[src/rtl/mustang_tlc.sv]
// Sequential tail-light controller: brake/turn inputs -> two 3-lamp banks with sweep animations.
// Latency: one clock, inputs sampled on the rising edge and outputs registered on that same edge.
// Backpressure: none, the design free-runs every clock and has no handshake.
module mustang_tlc (
    input  logic       clk,
    input  logic       rst,
    input  logic       brake,
    input  logic       turn_right,
    input  logic       turn_left,
    output logic [2:0] right_tail_light_control,
    output logic [2:0] left_tail_light_control
);

    typedef enum logic [2:0] {
        IDLE        = 3'd0,
        RIGHT       = 3'd1,
        LEFT        = 3'd2,
        BRAKE       = 3'd3,
        BRAKE_RIGHT = 3'd4,
        BRAKE_LEFT  = 3'd5
    } mode_t;

    mode_t      mode_q;
    mode_t      mode_d;
    mode_t      req_mode;
    logic [1:0] phase_q;
    logic [1:0] phase_d;
    logic [2:0] right_d;
    logic [2:0] left_d;

    // Turn sweep lights lamps from the inside out, then goes dark for one phase.
    function automatic logic [2:0] sweep_on(input logic [1:0] p);
        logic [2:0] v;
        case (p)
            2'd0:    v = 3'b001;
            2'd1:    v = 3'b011;
            2'd2:    v = 3'b111;
            default: v = 3'b000;
        endcase
        return v;
    endfunction

    // Brake-turn sweep is the inverse: full bank, then lamps drop out from the inside.
    function automatic logic [2:0] sweep_off(input logic [1:0] p);
        logic [2:0] v;
        case (p)
            2'd0:    v = 3'b111;
            2'd1:    v = 3'b110;
            2'd2:    v = 3'b100;
            default: v = 3'b000;
        endcase
        return v;
    endfunction

    // Priority decode of the requested mode; brake dominates, right turn beats left.
    always_comb begin
        req_mode = IDLE;
        if (brake && turn_right) begin
            req_mode = BRAKE_RIGHT;
        end else if (brake && turn_left) begin
            req_mode = BRAKE_LEFT;
        end else if (brake) begin
            req_mode = BRAKE;
        end else if (turn_right) begin
            req_mode = RIGHT;
        end else if (turn_left) begin
            req_mode = LEFT;
        end
    end

    // Next phase and next lamp pattern; a mode change restarts the sweep at phase 0.
    always_comb begin
        mode_d  = req_mode;
        phase_d = 2'd0;
        right_d = 3'b000;
        left_d  = 3'b000;
        if ((req_mode == mode_q) && (req_mode != IDLE)) begin
            phase_d = phase_q + 2'd1;
        end
        case (req_mode)
            RIGHT: begin
                right_d = sweep_on(phase_d);
            end
            LEFT: begin
                left_d = sweep_on(phase_d);
            end
            BRAKE: begin
                right_d = 3'b111;
                left_d  = 3'b111;
            end
            BRAKE_RIGHT: begin
                right_d = sweep_off(phase_d);
                left_d  = 3'b111;
            end
            BRAKE_LEFT: begin
                right_d = 3'b111;
                left_d  = sweep_off(phase_d);
            end
            default: begin
                right_d = 3'b000;
                left_d  = 3'b000;
            end
        endcase
    end

    // State and output registers; reset overrides every input, even mid-sweep.
    always_ff @(posedge clk) begin
        if (rst) begin
            mode_q                   <= IDLE;
            phase_q                  <= 2'd0;
            right_tail_light_control <= 3'b000;
            left_tail_light_control  <= 3'b000;
        end else begin
            mode_q                   <= mode_d;
            phase_q                  <= phase_d;
            right_tail_light_control <= right_d;
            left_tail_light_control  <= left_d;
        end
    end

endmodule

[config.mk]
export PLATFORM = ihp-sg13g2
export DESIGN_NAME = mustang_tlc
export DESIGN_NICKNAME = d
export VERILOG_FILES = /design/src/rtl/mustang_tlc.sv
export SDC_FILE = /design/constraint.sdc
export NUM_CORES = 1
export LEC_CHECK = 0
export BUFFER_PORTS_ARGS = -buffer_cell sg13g2_buf_1
export CAP_MARGIN = 20
export CORE_AREA = 22 22 85 88
export CTS_BUF_LIST = sg13g2_buf_16
export CTS_CLUSTER_DIAMETER = 150
export DETAILED_ROUTE_END_ITERATION = 16
export DIE_AREA = 0 0 107 110
export PLACE_DENSITY = 0.44
export SYNTH_ARGS = -nofsm -noshare
export SYNTH_HDL_FRONTEND = slang
export SYNTH_SLANG_ARGS = --single-unit
[constraint.sdc]
create_clock -name clk -period 1.95 [get_ports clk]
set_input_delay 0 -clock clk [delete_from_list [all_inputs] [get_ports clk]]
set_output_delay 0 -clock clk [all_outputs]
set_load 0.1 [all_outputs]
==> out/qor.txt, run 1 <==
worst stage delay on the critical path = 190 ps
master of the slowest instance on the critical path = sg13g2_dfrbpq_1
Clock Skew = 1.36 ps
number of fillers in the final layout = 275
count of cells resized by post-cts repair = 0
count of routing violations after the opening detailed-route iteration = 41
mean number of vias per cell = 5.54
global-route wire length before repair = 3230 µm
number of clock sinks seen by CTS = 11
ports placed on the boundary = 11
initial antenna violation count = 0
Routability Congestion = 0.466
number of tap cells added at floorplan = 0
cell type with the highest aggregate area in the netlist = sg13g2_dfrbpq_1
Metal4 GRT Util = 0%
most common library cells after synthesis = sg13g2_dfrbpq_1 (11), sg13g2_nor2_1 (7), sg13g2_o21ai_1 (6)
worst vdd ir = 0.00407 V
shortest period the worst path allows = 945 ps
via count = 554
deepest level of the CTS H-tree = 1
most heavily used metal layer in global routing = Metal2
number of global-route vias before repair = 561
Setup Buffers After CTS = 0
total half-perimeter wirelength after legalization and detailed placement = 1510 µm
worst endpoint required time = 1950 ps
register clock-pin slew on the reported worst setup and hold paths = 20 ps
final net count = 106
largest net degree at the start of global routing = 9
clock tree from TritonCTS = built
number of instances in the synthesized netlist = 75
library cell with the highest instance count after synthesis = sg13g2_dfrbpq_1
Metal3 capacity usage during global routing = 3.98%
count of hold buffers inserted by post-cts repair = 0
Achievable Freq = 1060 MHz
relative slew slack = 83.2%
area of all sequential standard cells = 539 µm²
Die Y-Extent = 110 µm
max-fanout violation count = 0
multi-input gate area in the final layout = 555 µm²
kind of cell with the highest combined delay on the critical path = compound AO/OA/AOI/OAI gates
buffer cell driving the clock tree root = sg13g2_buf_16
gr ovfl total = 0
Buffers & Inverters on Critical Path = 1
die width = 107 µm
final number of setup-violating endpoints = 0
routed length per placed instance = 19.7 µm
Total Routing Usage GR = 2.58%
worst-skew pair later-pin latency = 120 ps
Core Rows = 17
share of the yosys chip area belonging to registers = 45.1%
Synth warnings = 1
Leak Pwr = 167 nW
Final Instance Area = 1440 µm²
Tightest Hold Check Type = in2reg
filler-free cell count of the finished design = 100
share of the cycle needed by the critical path after routing = 48.5%
cells along the critical path = buf_1 > nor2b_2 > a22oi_1 > a21o_1 > a21oi_1
wire length reported by the detailed router = 1970 µm
Worst Setup Path Type = reg2reg
slew at the pin closest to its max-slew limit = 421 ps
sum of negative setup slack = 0 ps
Buffers on Ports = 10
worst-case clock buffer depth = 2
CP endpoint kind = flop
status = finished clean
Floorplan Core Area = 4040 µm²
RSZ-0062 raised after global routing = no
arrival time worst endpoint = 940 ps
endpoints failing hold = 0
most frequently used flop master after synthesis = sg13g2_dfrbpq_1
max-cap check violation count = 0
Area growth, synth to finish = 20.8%
post-synthesis instance area = 1200 µm²
Ant. Diodes = 0
final antenna-violating net count = 0
maximum fanout along the worst path = 7
count of final max-slew check failures = 0
Die Area = 11800 µm²
clock buffer count from CTS = 3
total of flip-flops plus latches after synthesis = 11
TritonRoute pass-1 iters = 4
post-placement cell area = 1300 µm²
number of placed cells counting well taps = 96
mean instance size in the synthesized netlist = 15.9 µm²
DRC viols = 0
utilization after layout = 35.7%
effective utilization at floorplan = 29.6%
Metal2 routing resource usage after global routing = 6.62%
launching element type of the critical path = flop
share of post-route cells with drive strength above 1 = 7.00%
distinct cell type count after synthesis = 24
most area-consuming cells after synthesis = sg13g2_dfrbpq_1 (45%), sg13g2_o21ai_1 (4.6%), sg13g2_nor2_1 (4.2%), sg13g2_a21oi_1 (3.8%), sg13g2_buf_16 (3.8%)
total power density per cell area = 479 nW/µm²
area fraction of the dominant cell type after synthesis = 45.1%
## per-layer routing
metal   vias up  wire length [µm]
Metal4        0                 9
Metal1      303                 -
Metal2      245              1110
Metal3        6               843
Metal5        -                 0
## final timing paths
check / startpoint / to / slack, ps / cells after the start
max: mode_q[0] / phase_q[1] / 1010 / 5
min: rst / left_tail_light_control[1] / 60 / 2
max reg2reg: mode_q[0] / phase_q[1] / 1010 / 5
min reg2reg: phase_q[0] / left_tail_light_control[2] / 380 / 2
## state kept, by name, indices dropped and copies added (netlist names)
signal,cells
left_tail_light_control,3
mode_q,3
right_tail_light_control,3
phase_q,2
## power by group
| group | switching (W) | internal [W] | total, W |
|---|---|---|---|
| Clock | 0.0000742 | 0.000225 | 0.000300 |
| Combinational | 0.0000509 | 0.0000192 | 0.0000701 |
| Sequential | 0.00000373 | 0.000318 | 0.000322 |
## kinds of logic after synthesis
| kind of cell | share of synthesized area [%] |
|---|---|
| buffers and inverters | 7.89 |
| AOI/OAI and AO/OA | 15.8 |
| other | 0.607 |
| DFF | 45.1 |
| and+or+nand+nor | 27.0 |
| xor gates and xnor gates | 3.64 |
## metrics by stage
| step | hold slack [ps] | setup WS (ps) | total power (W) |
|---|---|---|---|
| final | 62.3 | 1010 | 0.000692 |
| after global routing | 70.0 | 918 | 0.000716 |
| after CTS | 53.9 | 1010 | 0.000698 |
| after detailed placement | 183 | 972 | 0.000394 |
| after global placement | 176 | 984 | 0.000395 |
| after floorplan | 111 | 1160 | 0.000384 |
## final cells by class
type	instances	share of cell area, %
Clock inverter	1	0.377
Multi-Input combinational cell	55	38.4
Inverter	5	1.88
Sequential cell	11	37.3
Clock buffer	3	9.42
Tie cell	11	5.53
Timing Repair Buffer	14	7.04
## placed cells by master (no fill, tap or decap)
cell type and n:
sg13g2_o21ai_1 6, sg13g2_inv_1 6, sg13g2_buf_16 3, sg13g2_a22oi_1 2, sg13g2_nand2_1 3, sg13g2_nor2_1 7, sg13g2_and2_1 2, sg13g2_a221oi_1 2
sg13g2_nand4_1 1, sg13g2_nor2b_1 2, sg13g2_nand2b_1 4, sg13g2_nand3_1 3, sg13g2_nor4_2 1, sg13g2_nand3b_1 2, sg13g2_xnor2_1 3, sg13g2_dfrbpq_1 11
sg13g2_buf_1 14, sg13g2_or2_1 2, sg13g2_nor3_1 4, sg13g2_nor2b_2 3, sg13g2_tiehi 11, sg13g2_a21oi_1 5, sg13g2_a21o_1 3
(Power assumes the default switching activity.)
==> run 2: changes to the inputs <==
- PLACE_DENSITY: 0.44 -> 0.46
- clock period: 1.95 -> 0.8 ns (I/O delays scaled with it)
==> run 2 against run 1 <==
Count of clock-buffer cells in the layout is the same. Cell area increased by 6.3%. Via count rose by 3.1%. Core utilization increased by 2.2 points. Critical path type unchanged. Largest cell class unchanged.
==> out/qor.txt, run 2 (synthesis gave the netlist of run 1 again) <==
Routability Congestion = 0.467
slew at the pin closest to its max-slew limit = 214 ps
Die Area = 11800 µm²
worst vdd ir = 0.00788 V
total length of routed Metal3 wires = 834 µm
number of tap cells added at floorplan = 0
register clock-pin slew on the reported worst setup and hold paths = 20 ps
clock tree from TritonCTS = built
Ant. Diodes = 0
buffer cell driving the clock tree root = sg13g2_buf_16
Buffers on Ports = 10
worst-case clock buffer depth = 2
Clock Skew = 1.65 ps
status = finished clean
arrival time worst endpoint = 760 ps
final number of setup-violating endpoints = 0
largest net degree at the start of global routing = 9
ports placed on the boundary = 11
number of clock sinks seen by CTS = 11
wire length reported by the detailed router = 1920 µm
sum of negative setup slack = 0 ps
effective utilization at floorplan = 29.6%
total half-perimeter wirelength after legalization and detailed placement = 1550 µm
Leak Pwr = 164 nW
Place WS = 21.5 ps
share of post-route cells with drive strength above 1 = 15.7%
Largest regs = left_tail_light_control x3, mode_q x3, right_tail_light_control x3
maximum fanout along the worst path = 3
max-fanout violation count = 0
leading cell type in the layout, fill and taps excluded = sg13g2_buf_1
number of global-route vias before repair = 603
Routed Metal2 length = 1060 µm
initial antenna violation count = 0
Achievable Freq = 1300 MHz
worst-skew pair later-pin latency = 120 ps
Total Routing Usage GR = 2.54%
Tightest Hold Check Type = in2reg
max-cap check violation count = 0
RSZ-0062 raised after global routing = yes
endpoints failing hold = 0
share of the cycle needed by the critical path after routing = 96.3%
DRC viols = 0
final antenna-violating net count = 0
Core Rows = 17
filler-free cell count of the finished design = 108
worst endpoint required time = 790 ps
CP endpoint kind = flop
number of placed cells counting well taps = 102
gr ovfl total = 0
die width = 107 µm
Metal4 wirelength from detailed routing = 26 µm
count of hold buffers inserted by post-cts repair = 0
count of final max-slew check failures = 0
Die Y-Extent = 110 µm
via count = 571
clock buffer count from CTS = 3
global-route wire length before repair = 3230 µm
count of routing violations after the opening detailed-route iteration = 19
total power density per cell area = 1100 nW/µm²
shortest period the worst path allows = 770 ps
relative slew slack = 91.5%
Worst Setup Path Type = reg2reg
routed length per placed instance = 17.8 µm
crit path setup slack, layout = 29.6 ps
TritonRoute pass-1 iters = 4
final net count = 114
launching element type of the critical path = flop
commonest non-fill, non-tap cells in the layout = sg13g2_buf_1 (13), sg13g2_tiehi (11), sg13g2_dfrbpq_1 (10)
mean number of vias per cell = 5.29
Area growth, synth to finish = 28.4%
deepest level of the CTS H-tree = 1
Floorplan Core Area = 4040 µm²
[run 2: cell types whose count changed in the layout (fill, tap and decap cells not counted), sizes merged]
cell | previous run | this run
buf | 17 | 25
[run 2: repair_timing]
item	CTS	global route
setup buffers	0	2
endpoints found under the setup margin	0	7
gates resized for setup	0	1
[run 2: where the power goes]
part,switching (W),internal [W]
Combinational,0.000126,0.0000621
Sequential,0.00000898,0.000777
Clock,0.000164,0.000549
Total,0.000299,0.00139
[run 2: worst max-delay path: stages (launching register included)]
cell	delay, ps
sg13g2_dfrbpq_1	170
sg13g2_buf_2	90
sg13g2_nand2b_1	110
sg13g2_nor4_2	130
sg13g2_o21ai_1	80
sg13g2_a21oi_1	70
[run 2: worst paths after layout]
path	end	depth (start not counted)	slack, ps	startpoint
max reg2reg	left_tail_light_control[2]	5	30	mode_q[2]
min reg2reg	left_tail_light_control[2]	2	390	phase_q[0]
min	phase_q[0]	3	120	rst
max	left_tail_light_control[2]	5	30	mode_q[2]
[run 2: through the flow]
step	power, W	cell area (µm²)	hold WS [ps]	util [%]
finish	0.00169	1530	116	38.0
global route	0.00174	1530	132	38.0
CTS	0.00170	1520	112	37.6
detailed placement	0.000978	1380	243	34.1
global placement	0.000979	1380	239	34.1
floorplan	0.000937	1270	111	-
[run 2: layer usage]
layer	up-vias	part of all wire, %	GRT usage (%)
Metal5	-	0	0
Metal4	0	1.4	0
Metal3	8	43	4.01
Metal2	242	55	6.41
Metal1	321	-	-
[run 2: area by class of cell]
type | instances | area (µm²)
Tie cell | 11 | 79.8
Fill cell | 270 | 2510
Inverter | 5 | 27.2
Clock inverter | 1 | 5.44
Clock buffer | 3 | 136
Sequential cell | 11 | 541
Timing Repair Buffer | 22 | 191
Multi-Input combinational cell | 55 | 555
